## src/rtl/ref_line_feeder_if.sv

```systemverilog
// Bundles the row-memory read port, the line-register write port and the
// pass control signals of the reference line feeder.
//
// Handshake: line_write_en is the feeder's valid. A line transfers on a
// rising clk edge where line_write_en && line_ready. While line_write_en is
// high, line_out stays stable until that transfer. line_ready has no effect
// while line_write_en is low. rd_data is sampled by the feeder exactly one
// cycle after it raises rd_en.
interface ref_line_feeder_if #(
    parameter int ADDR_W = 3
);
    logic              start;
    logic              busy;
    logic              done;
    logic              rd_en;
    logic [ADDR_W-1:0] rd_addr;
    logic [63:0]       rd_data;
    logic              line_write_en;
    logic signed [71:0] line_out;
    logic              line_ready;

    // Feeder side.
    modport master (
        input  start, rd_data, line_ready,
        output busy, done, rd_en, rd_addr, line_write_en, line_out
    );

    // Memory / line-register / controller side.
    modport slave (
        output start, rd_data, line_ready,
        input  busy, done, rd_en, rd_addr, line_write_en, line_out
    );
endinterface

```

## src/rtl/ref_line_feeder.sv

```systemverilog
// Reads reference-block rows and emits padded 9-sample lines
// ({s0, s0..s7}) for the interpolation line registers, replicating the first
// and last rows for top/bottom padding.
module ref_line_feeder #(
    parameter int NUM_ROWS = 8,
    parameter int ADDR_W   = 3,
    parameter int PAD_TOP  = 1,
    parameter int PAD_BOT  = 1
) (
    input  logic              clk,
    input  logic              rst,
    ref_line_feeder_if.master bus,
    output logic [2:0]        dbg_state
);
    localparam int LINES = PAD_TOP + NUM_ROWS + PAD_BOT;
    localparam int CNT_W = $clog2(LINES + 1);

    typedef enum logic [2:0] {
        IDLE   = 3'd0,
        FETCH  = 3'd1,
        WAIT   = 3'd2,
        EMIT   = 3'd3,
        DONEST = 3'd4
    } state_t;

    state_t           state;
    state_t           state_nxt;
    logic [CNT_W-1:0] cnt;
    logic             last_line;
    logic             handshake;

    // Source row for line idx: pad lines clamp onto the edge rows and are
    // re-read from memory rather than cached.
    function automatic logic [ADDR_W-1:0] row_of(input int idx);
        int r;
        r = idx - PAD_TOP;
        if (r < 0) begin
            r = 0;
        end else if (r > NUM_ROWS - 1) begin
            r = NUM_ROWS - 1;
        end
        return ADDR_W'(r);
    endfunction

    assign last_line = (int'(cnt) == LINES - 1);
    assign handshake = (state == EMIT) && bus.line_ready;

    // State register; reset aborts any pass in flight.
    always_ff @(posedge clk or posedge rst) begin
        if (rst) begin
            state <= IDLE;
        end else begin
            state <= state_nxt;
        end
    end

    // Next-state: one fetch, one wait for memory, then hold the line until taken.
    always_comb begin
        state_nxt = state;
        case (state)
            IDLE:    if (bus.start) state_nxt = FETCH;
            FETCH:   state_nxt = WAIT;
            WAIT:    state_nxt = EMIT;
            EMIT: begin
                if (handshake) begin
                    state_nxt = last_line ? DONEST : FETCH;
                end
            end
            DONEST:  state_nxt = IDLE;
            default: state_nxt = IDLE;
        endcase
    end

    // Line counter, read address and captured line.
    always_ff @(posedge clk or posedge rst) begin
        if (rst) begin
            cnt          <= '0;
            bus.rd_addr  <= '0;
            bus.line_out <= '0;
        end else begin
            case (state)
                IDLE: begin
                    if (bus.start) begin
                        cnt         <= '0;
                        bus.rd_addr <= row_of(0);
                    end
                end
                WAIT: begin
                    // Pad sample replicates s0 bit-exactly; no arithmetic.
                    bus.line_out <= {bus.rd_data[63:56], bus.rd_data};
                end
                EMIT: begin
                    if (handshake && !last_line) begin
                        cnt         <= cnt + CNT_W'(1);
                        bus.rd_addr <= row_of(int'(cnt) + 1);
                    end
                end
                default: begin
                end
            endcase
        end
    end

    assign bus.busy          = (state != IDLE);
    assign bus.rd_en         = (state == FETCH);
    assign bus.line_write_en = (state == EMIT);
    assign bus.done          = (state == DONEST);
    assign dbg_state         = state;
endmodule

```

## src/flat_wrapper.sv

```systemverilog
// flat-port wrapper written by rule: the top's interface ports become plain ports
module ref_line_feeder_flat 
#(
    parameter int NUM_ROWS = 8,
    parameter int ADDR_W   = 3,
    parameter int PAD_TOP  = 1,
    parameter int PAD_BOT  = 1
)
  (clk, rst, dbg_state, bus_start, bus_rd_data, bus_line_ready, bus_busy, bus_done, bus_rd_en, bus_rd_addr, bus_line_write_en, bus_line_out);
  ref_line_feeder_if #(.ADDR_W(ADDR_W)) bus_i ();
  input  logic clk;
  input  logic rst;
  output logic [2:0] dbg_state;
  input wire logic [$bits(bus_i.start)-1:0] bus_start;
  input wire logic [$bits(bus_i.rd_data)-1:0] bus_rd_data;
  input wire logic [$bits(bus_i.line_ready)-1:0] bus_line_ready;
  output wire logic [$bits(bus_i.busy)-1:0] bus_busy;
  output wire logic [$bits(bus_i.done)-1:0] bus_done;
  output wire logic [$bits(bus_i.rd_en)-1:0] bus_rd_en;
  output wire logic [$bits(bus_i.rd_addr)-1:0] bus_rd_addr;
  output wire logic [$bits(bus_i.line_write_en)-1:0] bus_line_write_en;
  output wire logic [$bits(bus_i.line_out)-1:0] bus_line_out;
  assign bus_i.start = bus_start;
  assign bus_i.rd_data = bus_rd_data;
  assign bus_i.line_ready = bus_line_ready;
  assign bus_busy = bus_i.busy;
  assign bus_done = bus_i.done;
  assign bus_rd_en = bus_i.rd_en;
  assign bus_rd_addr = bus_i.rd_addr;
  assign bus_line_write_en = bus_i.line_write_en;
  assign bus_line_out = bus_i.line_out;
  ref_line_feeder #(.NUM_ROWS(NUM_ROWS), .ADDR_W(ADDR_W), .PAD_TOP(PAD_TOP), .PAD_BOT(PAD_BOT)) u_core (.clk(clk), .rst(rst), .bus(bus_i), .dbg_state(dbg_state));
endmodule
```

## config.mk

```make
export PLATFORM = asap7
export DESIGN_NAME = ref_line_feeder_flat
export DESIGN_NICKNAME = d
export VERILOG_FILES = /design/src/rtl/ref_line_feeder_if.sv /design/src/rtl/ref_line_feeder.sv /design/src/flat_wrapper.sv
export SDC_FILE = /design/constraint.sdc
export NUM_CORES = 1
export LEC_CHECK = 0
export ABC_AREA = 1
export BUFFER_PORTS_ARGS = -buffer_cell BUFx4_ASAP7_75t_R
export CAP_MARGIN = 15
export CORE_MARGIN = 1
export CORE_UTILIZATION = 40
export CORNER = TC
export DETAILED_ROUTE_END_ITERATION = 8
export HOLD_SLACK_MARGIN = 5.0
export PLACE_DENSITY_LB_ADDON = 0.2
export SLEW_MARGIN = 5
export SYNTH_ARGS = -nofsm -noshare
export SYNTH_HDL_FRONTEND = slang
export SYNTH_SLANG_ARGS = --single-unit
```

## constraint.sdc

```tcl
# times in ps, capacitances in fF
create_clock -name clk -period 330 [get_ports clk]
set_input_delay 33 -clock clk [delete_from_list [all_inputs] [get_ports clk]]
set_output_delay 33 -clock clk [all_outputs]
set_load 1 [all_outputs]
```

Word-level counts from Yosys, hierarchy flattened:

Index checks and enable logic that the tools add are counted.

* $lt $le $gt $ge: 2
* reduce and logical (&&, ||, !) cells: 8
* mux-type cells: 12
* add/sub/neg operators: 3
* eq/ne operators: 8

Operators by type and width (count)
* $gt A32 B4 Y1 const B: 1
* $lt A32 B1 Y1 const B: 1
* $mux W3: 7
* $pmux W3 S4: 1
* $mux W4: 2
* $pmux W4 S2: 1
* $eq A3 B2 Y1 const B: 2
* $pmux W3 S2: 1
* $sub A5 B1 Y6 const B: 1
* $add A4 B1 Y5 const B: 1
* $add A4 B1 Y4 const B: 1
* $eq A4 B4 Y1 const B: 1
* $ne A2 B1 Y1 const B: 2
* $eq A3 B1 Y1 const B: 1
* $eq A3 B3 Y1 const B: 1
* $logic_not A3 Y1: 1
* $reduce_and A3 Y1: 1
* $reduce_bool A3 Y1: 1
* $logic_and A1 B1 Y1: 2
* $ne A2 B2 Y1 const B: 1
* $reduce_and A2 Y1: 1
* $reduce_bool A2 Y1: 1
* $logic_not A1 Y1: 1

* bits of input ports: 68
* output and inout port bits: 82
* flip-flop bits (word level): 82

Logic depth before layout (Yosys ltp):

Gate-level depths: netlist of run 1.

* word-level depth: 7
* mapped depth: 7

Worst setup path after synthesis of run 1:

No wires, ideal clock.

* path type: reg-to-reg
* start point: reg u_core.state[1], in the netlist u_core.dbg_state[1]
* end point: reg u_core.bus.rd_addr[0] (netlist name)
* arrival: 226.7 ps
* library setup time: 26.9 ps
* clock period less this slack: 253.6 ps
* path slack: 76.4 ps
* data required time: 303.1 ps
* buffers on the path: 0
* stages on the path, launching flop included: 8
* cells stage by stage: DFFASRHQNx1 INVx6 NAND2x2 NOR2x2 AOI21x1 INVx3 NAND2x2 OAI21x1

* word-level cells in the longest chain between the ends: 5
* elaborated cells between the ends (all ways): 9

RTL lines
* start, declared: RTL line ref_line_feeder.sv:26 `state_t state;`
* start signal, assigned: RTL line ref_line_feeder.sv:53 `state <= state_nxt;`
* $eq A3 B2 Y1 *
* via bus_line_write_en: RTL line flat_wrapper.sv:21 `output wire logic [$bits(bus_i.line_write_en)-1:0] bus_line_write_en;`
* $logic_and A1 B1 Y1: RTL line ref_line_feeder.sv:46 `assign handshake = (state == EMIT) && bus.line_ready;`
* $logic_and A1 B1 Y1: RTL line ref_line_feeder.sv:93 `if (handshake && !last_line) begin`
* $ne A2 B1 Y1 (no line)
* $reduce_and A3 Y1 (no line)

The timed path passes the listed nets; every way through them passes the cells marked *.
A chain may end at the register's enable or synchronous reset.

Worst setup path after layout of run 1:

* start point: reg u_core.state[0], in the netlist u_core.dbg_state[0]
* end point: reg u_core.bus.line_out[32] (netlist name)

* word-level cells in the longest chain between the ends: 1

RTL lines
* $eq A3 B2 Y1: RTL line ref_line_feeder.sv:81 `case (state)`

No other way between the ends.

==> run summary, run 1 <==
======================================================================================
Net count of the finished layout                                                   702
Detailed Routing Iterations Pass 1                                                   2
Cell leakage power                                                             54.1 nW
Path category of the worst min-delay check                                input port to flop
Total Routing Usage GR                                                           7.94%
Area of all placed cells without fillers                                    76.1 sq um
Largest net degree at the start of global routing                                   81
Flop2flop setup slack                                                            23 ps
Total Wirelength                                                          1110 microns
Min-Delay Endpoint                                                        u_core.bus.line_out[30]$_DFFE_PP0P_
Post-Syn Area                                                               50.1 sq um
Result of the run                                                         finished, final reports clean
CTS Buffer Depth                                                                     2
Layout cell share with drive strength beyond 1                                   38.0%
Sequential standard cell area                                               28.1 sq um
Number of stages on the worst hold path                                              3
Worst reg2reg endpoint                                                    u_core.bus.line_out[32]$_DFFE_PP0P_
Most common library cell in the layout ignoring fill and taps             BUFx4_ASAP7_75t_R
Clock buffer count from CTS                                                          9
Worst max-slew margin expressed relative to the limit                            44.9%
Die height                                                                13.2 microns
Row count                                                                           41
Worst slack, placed                                                            49.2 ps
Clock slew at the register clock pins of the worst setup and hold paths          24 ps
H-tree levels                                                                        3
Number of standard cells after synthesis                                           357
Wirelength per Cell                                                       1.54 microns
Cell area power density                                                   19500 nW/um^2
Antenna viol nets, final                                                             0
GR Layer Usage M4                                                                2.60%
Startpoint of the worst hold path                                         bus_rd_data[30]
Count of fill cells added during filler insertion                                  618
Worst endpoint data arrival time                                                353 ps
Setup repair after global routing missed its margin                                 no
Count of cell types in the netlist                                                  19
Average size of a mapped cell                                              0.140 sq um
Synthesis-to-finish area growth                                                  52.0%
Total of max-cap violations                                                          0
Final Max Slew Viols                                                                 0
Worst path top cell family by delay                                         flip-flops
Total design power                                                           0.00149 W
Critical setup path kind                                                  flop to flop
Count of boundary I/O pins                                                         150
Worst Skew                                                                     4.18 ps
Minimum period implied by the final worst setup slack                           307 ps
Post-DP HPWL                                                               816 microns
Cell occurring most often along the worst timing path                     NOR2x1_ASAP7_75t_R
Final weighted congestion in routability-driven placement                        0.536
Via count                                                                         3955
Post-route non-filler standard cell count                                          721
Clock tree from TritonCTS                                                        built
Number of global-route vias before repair                                         3872
Portion of the post-synthesis area used by sequential elements                   56.0%
Critical R2R Launch                                                       u_core.dbg_state[0]$_DFFE_PP0P_
Crit. End Element                                                                 flop
Commonest non-fill, non-tap cells in the layout                           BUFx4_ASAP7_75t_R, INVx1_ASAP7_75t_R, DFFASRHQNx1_ASAP7_75t_R, TIEHIx1_ASAP7_75t_R, NOR2x1_ASAP7_75t_R
Final global-route overflow total                                                    0
#FFs+latches synth                                                                  74
Number of endpoints failing setup at the final stage                                 0
M2 routing resource usage after global routing                                   17.2%
Iteration-0 DRC count of the detailed router                                        99
Buffers & Inverters on Critical Path                                                 1
DP Cell Count                                                                      640
Clock latency at the later pin of the worst-skew pair                            63 ps
CORE AREA                                                                    123 sq um
Maximum achievable frequency                                                  3.25 GHz
Fin worst setup slack                                                          22.6 ps
Startpoint Class                                                                  flop
CP Cell Sequence                                                          NAND2x2 -> NOR2x1 -> BUFx6f -> NOR2x1 -> AO21x1
M3 track demand over resource in global routing                                  15.1%
Vias per Instance                                                                 5.49
Clock tree sinks                                                                    74
Worst-case reg-to-reg path depth                                                     5
Clk root buf                                                              BUFx4_ASAP7_75t_R
Worst voltage drop across the vdd grid                                         11.3 mV
Largest fanout on the critical path                                                 80
Data required, critical path                                                    375 ps
Initial cell density of the core                                                 40.7%
Buffers on Ports                                                                   149
Crit-path max cell delay                                                         90 ps
Slowest cell on the critical path                                         DFFASRHQNx1_ASAP7_75t_R
Worst Max-Slew Pin Slew                                                         176 ps
Period Utilization, post-route                                                   93.2%
Layer with the highest usage                                                        M2
Area taken by multi-input logic gates                                       16.6 sq um
Summed negative setup slack over all endpoints                                    0 ps
Number of hold-slack violations in the final timing report                           0
Launching element of the worst setup path                                 u_core.dbg_state[0]$_DFFE_PP0P_
Full die area                                                                174 sq um
Diode insertion count for antenna repair                                             0
Wire length of the first global-routing pass                              1810 microns
Area after DPL                                                              69.5 sq um
Die X-Extent                                                              13.2 microns
Warning count from the yosys run                                                     1
Remaining routing DRC violations                                                     0
======================================================================================
worst max path at each step:
stage                                          end  slack, ps  cells past startpoint
4_1_cts                                   bus_busy         38                      4
3_3_place_gp   u_core.bus.line_out[17]$_DFFE_PP0P_         56                      5
3_5_place_dp   u_core.bus.line_out[65]$_DFFE_PP0P_         49                      5
6_report       u_core.bus.line_out[32]$_DFFE_PP0P_         23                      5
2_1_floorplan    u_core.bus.rd_addr[0]$_DFFE_PP0P_         76                      7
5_1_grt                                   bus_busy         31                      4
metrics by stage:
step	util (%)	hold WS, ps
global route	61.8	8.28
finish	61.8	12.4
detailed placement	56.5	65.4
floorplan	-	40.9
CTS	61.8	5.67
global placement	56.5	65.2
worst register-to-register path, stage delays in order, from the launching register on:
cell,delay (ps)
DFFASRHQNx1_ASAP7_75t_R,90
NAND2x2_ASAP7_75t_R,39
NOR2x1_ASAP7_75t_R,25
BUFx6f_ASAP7_75t_R,46
NOR2x1_ASAP7_75t_R,69
AO21x1_ASAP7_75t_R,22
flip-flops by register name, summed over array words and instances, names as in the netlist:
signal	cells
u_core.cnt	4
u_core.bus.rd_addr	3
u_core.dbg_state	3
u_core.bus.line_out	64
layout make-up:
| type | count | area share, % |
|---|---|---|
| Tap cell | 82 | 3.14 |
| Multi-Input combinational cell | 178 | 21.8 |
| Clock inverter | 3 | 0.306 |
| Tie cell | 74 | 4.25 |
| Sequential cell | 74 | 36.8 |
| Timing Repair Buffer | 217 | 26.8 |
| Clock buffer | 13 | 2.16 |
| Inverter | 80 | 4.75 |
cell usage after synthesis, drive strengths merged:
| cell | instances | area share (%) |
|---|---|---|
| OAI21 | 17 | 4.0 |
| TIEHI | 1 | 0.087 |
| NOR3 | 2 | 0.64 |
| NAND3 | 1 | 0.32 |
| DFFASRHQN | 74 | 56 |
| BUF | 24 | 3.6 |
| NOR2 | 71 | 13 |
| OR3 | 2 | 0.35 |
| AND2 | 3 | 0.52 |
| AO21 | 68 | 12 |
| AOI21 | 2 | 0.47 |
| NAND2 | 9 | 1.9 |
| AND3 | 3 | 0.52 |
| INV | 80 | 7.2 |
report_power, final:
part / internal, W / switching, W
logic: 0.000422 / 0.000355
clock network: 0.0000956 / 0.0000913
registers: 0.000426 / 0.0000975
total: 0.000944 / 0.000544
cell families after synthesis:
logic type	count (synthesis)	synth area share [%]
other	1	0.0873
AND/OR/NAND/NOR	91	16.8
flip-flops	74	56.0
AO/OA/AOI/OAI	87	16.3
buffers and inverters	104	10.8
what timing repair did:
item | CTS | global route
setup buffers | 0 | 0
endpoints found under the hold margin | 64 | 1
hold buffers | 64 | 1
resized for setup | 0 | 0
metal layers:
| layer | share of wire (%) | routed length (microns) | vias to the layer above |
|---|---|---|---|
| M7 | 0 | 0 | - |
| M6 | 0 | 0 | 0 |
| M5 | 6.9 | 76 | 2 |
| M4 | 8.6 | 95 | 92 |
| M3 | 47 | 526 | 245 |
| M2 | 37 | 410 | 2072 |
| M1 | - | - | 1544 |
Note: power is estimated with default switching activity, not from simulation.
==> run 2: changes to the inputs <==
--- a/config.mk
+++ b/config.mk
@@ -6,6 +6,7 @@
 export NUM_CORES = 1
 export LEC_CHECK = 0
 export ABC_AREA = 1
+export ABC_CLOCK_PERIOD_IN_PS = 330
 export BUFFER_PORTS_ARGS = -buffer_cell BUFx4_ASAP7_75t_R
 export CAP_MARGIN = 15
 export CORE_MARGIN = 1
@@ -13,7 +14,9 @@
 export CORNER = TC
 export DETAILED_ROUTE_END_ITERATION = 8
 export HOLD_SLACK_MARGIN = 5.0
+export MAX_ROUTING_LAYER = M5
 export PLACE_DENSITY_LB_ADDON = 0.2
+export RECOVER_POWER = 100
 export SLEW_MARGIN = 5
 export SYNTH_ARGS = -nofsm -noshare
 export SYNTH_HDL_FRONTEND = slang
==> run 2 against run 1 <==
  * Clock-buffer cell count is 3 higher
  * Power is 0.35% higher
  * Combinational power fell by 0.6%
  * Sequential cell count did not move
  * Clock skew down 0.44 ps
  * Die area unchanged
  * Global-route usage is 2.4 points higher
  * Critical path depth is the same
  * Critical path type unchanged
==> run summary, run 2 (same netlist as run 1, synthesis figures left out) <==
======================================================================================
Result of the run                                                         finished, final reports clean
Wire length of the first global-routing pass                              1780 microns   -1.6%
Critical setup path kind                                                  flop to flop
CORE AREA                                                                    123 sq um   unchanged
Die X-Extent                                                              13.2 microns   unchanged
Post-DP HPWL                                                               796 microns   -2.5%
Worst Skew                                                                     3.74 ps   -0.442 ps
Net count of the finished layout                                                   703   +0.14%
Final weighted congestion in routability-driven placement                        0.581   +8.4%
Flop2flop setup slack                                                            26 ps   +4 ps
Worst Max-Slew Pin Slew                                                         250 ps   +74.0 ps
Via count                                                                         3953   -0.051%
Startpoint Class                                                                  flop
Critical R2R Launch                                                       u_core.dbg_state[0]$_DFFE_PP0P_
Crit. End Element                                                                 flop
Commonest non-fill, non-tap cells in the layout                           BUFx4_ASAP7_75t_R, INVx1_ASAP7_75t_R, DFFASRHQNx1_ASAP7_75t_R, TIEHIx1_ASAP7_75t_R, NOR2x1_ASAP7_75t_R
Number of flip-flops in the largest register                                        64   unchanged
Iteration-0 DRC count of the detailed router                                        93   -6.1%
Total Wirelength                                                          1110 microns   -0.27%
Path category of the worst min-delay check                                input port to flop
Number of endpoints failing setup at the final stage                                 0   unchanged
Worst voltage drop across the vdd grid                                         12.0 mV   +6.7%
H-tree levels                                                                        3   unchanged
Largest net degree at the start of global routing                                   81   unchanged
Number of hold-slack violations in the final timing report                           0   unchanged
Area taken by multi-input logic gates                                       16.5 sq um   -0.70%
Data required, critical path                                                    374 ps   about the same
Initial cell density of the core                                                 40.7%   unchanged
Summed negative setup slack over all endpoints                                    0 ps   unchanged
Antenna viol nets, final                                                             0   unchanged
Number of setup buffers added after CTS                                              0   unchanged
Clock latency at the later pin of the worst-skew pair                            62 ps   about the same
Leading registers by flop count                                           u_core.bus.line_out x64, u_core.cnt x4
Count of boundary I/O pins                                                         150   unchanged
Worst max-slew margin expressed relative to the limit                            21.8%   -23 points
Total Routing Usage GR                                                           10.3%   +2.4 points
Row count                                                                           41   unchanged
Tightest hold margin                                                           12.7 ps   +0.329 ps
Remaining routing DRC violations                                                     0   unchanged
Minimum period implied by the final worst setup slack                           304 ps   -3.67 ps
Die height                                                                13.2 microns   unchanged
Clock tree from TritonCTS                                                        built
Register name with the most flops                                         u_core.bus.line_out
Clock tree sinks                                                                    74   unchanged
Layout cell share with drive strength beyond 1                                   37.7%   -0.37 points
Worst endpoint data arrival time                                                348 ps   -5 ps
Setup repair after global routing missed its margin                                 no
Maximum achievable frequency                                                  3.29 GHz   +1.2%
Launching element of the worst setup path                                 u_core.dbg_state[0]$_DFFE_PP0P_
Clock buffer count from CTS                                                          9   unchanged
Largest fanout on the critical path                                                 80   unchanged
Period Utilization, post-route                                                   92.0%   -1.1 points
Total of max-cap violations                                                          0   unchanged
Cell leakage power                                                             53.9 nW   -0.25%
Cell area power density                                                   19600 nW/um^2   +0.45%
Diode insertion count for antenna repair                                             0   unchanged
Buffers on Ports                                                                   149   unchanged
Startpoint of the worst hold path                                         bus_rd_data[55]
Final global-route overflow total                                                    0   unchanged
CTS Buffer Depth                                                                     2   unchanged
Clock slew at the register clock pins of the worst setup and hold paths          23 ps   about the same
Number of global-route vias before repair                                         3790   -2.1%
Full die area                                                                174 sq um   unchanged
Count of fill cells added during filler insertion                                  644   +4.2%
Final Max Slew Viols                                                                 0   unchanged
Sequential standard cell area                                               28.1 sq um   unchanged
Most common library cell in the layout ignoring fill and taps             BUFx4_ASAP7_75t_R
Clk root buf                                                              BUFx4_ASAP7_75t_R
Vias per Instance                                                                 5.48   -0.19%
Detailed Routing Iterations Pass 1                                                   3   +1
Synthesis-to-finish area growth                                                  51.8%   about the same
Wirelength per Cell                                                       1.53 microns   -0.41%
======================================================================================
## run 2: cell types whose count changed in the layout (fill, tap and decap cells not counted), sizes merged
cell / before / now
INV: 83 / 80
BUF: 230 / 234
## run 2: repair_timing
action	CTS	global route
endpoints found under the setup margin	0	0
endpoints found under the hold margin	74	0
resized for setup	0	0
hold buffers	65	0
## run 2: critical path, stage by stage (launching register included)
cell and delay, ps:
DFFASRHQNx1_ASAP7_75t_R 86, NAND2x1_ASAP7_75t_R 47, NOR2x1_ASAP7_75t_R 25, BUFx6f_ASAP7_75t_R 45, NOR2x1_ASAP7_75t_R 25, AO21x1_ASAP7_75t_R 21
## run 2: report_power, final
group / switching (W) / internal [W]
Combinational: 0.000353 / 0.000420
Clock: 0.0000874 / 0.000110
Sequential: 0.0000963 / 0.000427
Total: 0.000537 / 0.000957
## run 2: path summary, 6_finish.rpt
kind,to,cells after the start
worst min-delay path,u_core.bus.line_out[55]$_DFFE_PP0P_,3
worst min register to register,u_core.bus.rd_addr[2]$_DFFE_PP0P_,3
max in group asynchronous,u_core.dbg_state[0]$_DFFE_PP0P_,4
worst max register to register,u_core.bus.line_out[70]$_DFFE_PP0P_,5
worst max-delay path,u_core.bus.line_out[70]$_DFFE_PP0P_,5
min in group asynchronous,u_core.bus.line_out[9]$_DFFE_PP0P_,3
## run 2: final cells by class
type,count,share of cell area [%]
timing repair buffer,218,26.7
clock buffer,16,2.63
inverter,80,4.73
sequential,74,36.9
tie,74,4.26
multi-input combinational,178,21.6
tap,82,3.14
## run 2: stage by stage
step	utilization, %	setup WS [ps]	area, sq um	std cells	power (W)
2_1_floorplan	-	76.4	53.3	430	0.00102
3_3_place_gp	56.5	56.8	69.6	641	0.00129
3_5_place_dp	56.5	49.8	69.6	641	0.00130
4_1_cts	62.0	40.2	76.3	722	0.00151
5_1_grt	61.8	18.0	76.1	722	0.00155
6_report	61.8	26.3	76.1	722	0.00149
## run 2: per-layer routing
layer	wire (microns)	GRT usage [%]	part of all wire, %
M2	409	16.6	37
M3	524	15.5	47
M4	92	2.51	8.3
M5	79	4.55	7.1
M6	0	-	0
M7	0	-	0
==> run 3: changes to the inputs <==
--- a/config.mk
+++ b/config.mk
@@ -6,11 +6,11 @@
 export NUM_CORES = 1
 export LEC_CHECK = 0
 export ABC_AREA = 1
-export ABC_CLOCK_PERIOD_IN_PS = 330
+export ABC_CLOCK_PERIOD_IN_PS = 345
 export BUFFER_PORTS_ARGS = -buffer_cell BUFx4_ASAP7_75t_R
 export CAP_MARGIN = 15
 export CORE_MARGIN = 1
-export CORE_UTILIZATION = 40
+export CORE_UTILIZATION = 50
 export CORNER = TC
 export DETAILED_ROUTE_END_ITERATION = 8
 export HOLD_SLACK_MARGIN = 5.0
==> constraint.sdc (replaced) <==
# times in ps, capacitances in fF
create_clock -name clk -period 345 [get_ports clk]
set_input_delay 34.5 -clock clk [delete_from_list [all_inputs] [get_ports clk]]
set_output_delay 34.5 -clock clk [all_outputs]
set_load 1 [all_outputs]
==> run 3 against run 2 <==
  * Hold slack lost 3.0 ps
  * First-iteration DRC count is 42% higher
  * Sequential power fell by 4.4%
  * Critical endpoint is now u_core.bus.line_out[23]$_DFFE_PP0P_
  * Fmax is 1.8% lower
  * Clock-buffer cell count is 4 lower
  * Sequential share of layout area is 0.078 points lower
==> run summary, run 3 (same netlist as run 1, synthesis figures left out) <==
======================================================================================
Result of the run                                                         finished, final reports clean
Critical setup path kind                                                  flop to flop
Cell occurring most often along the worst timing path                     NOR2x1_ASAP7_75t_R
Critical R2R Launch                                                       u_core.dbg_state[0]$_DFFE_PP0P_
Count of fill cells added during filler insertion                                  462   -28%
Buffers on Ports                                                                   149   unchanged
Worst Skew                                                                     6.27 ps   +2.53 ps
M3 wire length                                                             519 microns   -0.95%
Register name with the most flops                                         u_core.bus.line_out
Vias per Instance                                                                 5.51   +0.68%
Worst endpoint data arrival time                                                353 ps   +5 ps
CTS Buffer Depth                                                                     2   unchanged
Detailed Routing Iterations Pass 1                                                   4   +1
Layout cell share with drive strength beyond 1                                   38.7%   +1.0 points
Sequential standard cell area                                               28.1 sq um   unchanged
Row count                                                                           36   -12%
Synthesis-to-finish area growth                                                  52.2%
Data required, critical path                                                    389 ps   +14 ps
Final weighted congestion in routability-driven placement                        0.573   -1.5%
Worst path top cell family by delay                                       simple AND/OR/NAND/NOR gates
Number of endpoints failing setup at the final stage                                 0   unchanged
Number of stages on the worst hold path                                              3   unchanged
Remaining routing DRC violations                                                     0   unchanged
Initial cell density of the core                                                 51.9%   +11 points
H-tree levels                                                                        3   unchanged
Die X-Extent                                                              12.0 microns   -9.0%
CORE AREA                                                                   96.6 sq um   -22%
Leading registers by flop count                                           u_core.bus.line_out x64, u_core.cnt x4
Total Wirelength                                                          1120 microns   +1.2%
Clock slew at the register clock pins of the worst setup and hold paths          36 ps   +13 ps
Wire length the detailed router placed on M2                               404 microns   -1.2%
Crit-path max cell delay                                                         85 ps   about the same
Clk root buf                                                              BUFx2_ASAP7_75t_R
Final Max Slew Viols                                                                 0   unchanged
Buffers & Inverters on Critical Path                                                 1   unchanged
Wirelength per Cell                                                       1.54 microns   +0.62%
Clock tree sinks                                                                    74   unchanged
Routed M4 length                                                           115 microns   +25%
Wire length of the first global-routing pass                              1800 microns   +0.79%
Net count of the finished layout                                                   718   +2.1%
Area taken by multi-input logic gates                                       16.3 sq um   -0.71%
Clock buffer count from CTS                                                          9   unchanged
Worst Max-Slew Pin Slew                                                         318 ps   +67.2 ps
Die height                                                                12.0 microns   -9.0%
Worst max-slew margin expressed relative to the limit                           0.740%   -21 points
Tightest hold margin                                                           9.71 ps   -3.01 ps
Path category of the worst min-delay check                                input port to flop
Minimum period implied by the final worst setup slack                           309 ps   +5.62 ps
Diode insertion count for antenna repair                                             0   unchanged
Clock tree from TritonCTS                                                        built
Number of hold-slack violations in the final timing report                           0   unchanged
Total of max-cap violations                                                          0   unchanged
Flop2flop setup slack                                                            36 ps   +9 ps
Final global-route overflow total                                                    0   unchanged
Setup repair after global routing missed its margin                                 no
Summed negative setup slack over all endpoints                                    0 ps   unchanged
CP Cell Sequence                                                          NAND2x1 -> NOR2x1 -> BUFx6f -> NOR2x1 -> AO21x1
Number of global-route vias before repair                                         3777   -0.34%
Maximum achievable frequency                                                  3.23 GHz   -1.8%
Antenna viol nets, final                                                             0   unchanged
Count of boundary I/O pins                                                         150   unchanged
Total Routing Usage GR                                                           12.4%   +2.1 points
Iteration-0 DRC count of the detailed router                                       132   +42%
Cell area power density                                                   18200 nW/um^2   -7.2%
Via count                                                                         4002   +1.2%
PostCTS Resize Cnt                                                                   0   unchanged
Commonest non-fill, non-tap cells in the layout                           BUFx4_ASAP7_75t_R, BUFx2_ASAP7_75t_R, INVx1_ASAP7_75t_R
Startpoint Class                                                                  flop
Startpoint of the worst hold path                                         bus_rd_data[25]
Most common library cell in the layout ignoring fill and taps             BUFx4_ASAP7_75t_R
Clock latency at the later pin of the worst-skew pair                            63 ps   about the same
Worst reg2reg endpoint                                                    u_core.bus.line_out[23]$_DFFE_PP0P_
Min-Delay Endpoint                                                        u_core.bus.line_out[25]$_DFFE_PP0P_
Period Utilization, post-route                                                   89.7%   -2.4 points
Full die area                                                                144 sq um   -17%
Slowest cell on the critical path                                         DFFASRHQNx1_ASAP7_75t_R
Cell leakage power                                                             54.0 nW   +0.16%
Largest net degree at the start of global routing                                   79   -2.5%
Largest fanout on the critical path                                                 78   -2.5%
Post-DP HPWL                                                               780 microns   -2.0%
Crit. End Element                                                                 flop
Number of flip-flops in the largest register                                        64   unchanged
Worst-case reg-to-reg path depth                                                     5   unchanged
Worst voltage drop across the vdd grid                                         7.85 mV   -35%
======================================================================================
==> run 3: metrics by stage <==
step           setup WS [ps]  area (sq um)  total power (W)  std cells  utilization (%)
4_1_cts                 50.4          75.3          0.00140        709             78.0
2_1_floorplan           91.4          53.3         0.000977        430                -
3_5_place_dp            59.1          69.2          0.00124        630             71.6
6_report                35.7          76.2          0.00139        726             78.9
5_1_grt                 26.0          76.2          0.00145        726             78.9
3_3_place_gp            67.9          69.2          0.00123        630             71.6
==> run 3: final cells by class <==
class                           instances  share of cell area [%]
Tie cell                               74                    4.25
Timing Repair Buffer                  233                    28.1
Inverter                               80                    4.72
Clock inverter                          3                   0.344
Clock buffer                           12                    1.59
Sequential cell                        74                    36.8
Multi-Input combinational cell        178                    21.4
Tap cell                               72                    2.75
==> run 3: timing repair <==
item	in CTS	in global routing
endpoints found under the hold margin	64	17
hold buffers	64	17
setup buffers	0	0
==> run 3: worst max-delay path by stage <==
stage | start | to | slack [ps] | cells past startpoint
final | u_core.dbg_state[0]$_DFFE_PP0P_ | u_core.bus.line_out[23]$_DFFE_PP0P_ | 36 | 5
after global routing | u_core.dbg_state[1]$_DFFE_PP0P_ | u_core.cnt[3]$_DFFE_PP0P_ | 26 | 7
after global placement | u_core.dbg_state[0]$_DFFE_PP0P_ | u_core.bus.line_out[69]$_DFFE_PP0P_ | 68 | 5
after CTS | u_core.dbg_state[0]$_DFFE_PP0P_ | bus_busy | 50 | 4
after detailed placement | u_core.dbg_state[0]$_DFFE_PP0P_ | u_core.bus.line_out[4]$_DFFE_PP0P_ | 59 | 5
after floorplan | u_core.dbg_state[1]$_DFFE_PP0P_ | u_core.bus.rd_addr[0]$_DFFE_PP0P_ | 91 | 7
==> run 3: routing by layer <==
layer	share of wire (%)	up-vias	track usage (%)
M1	-	1575	-
M2	36	2050	21.5
M3	46	301	17.7
M4	10	76	2.99
M5	7.1	0	4.99
M6	0	0	-
M7	0	-	-
==> run 3: power by group <==
group / total [W] / switching [W] / internal [W]
Clock: 0.000149 / 0.0000873 / 0.0000620
Combinational: 0.000741 / 0.000338 / 0.000402
Sequential: 0.000500 / 0.0000932 / 0.000407
==> run 3: worst reg2reg max path: cells and delay by family (launching register included) <==
kind | cells | stage delay [ps]
simple gates | 3 | 142
flops | 1 | 85
buf+inv | 1 | 42
compound gates | 1 | 22
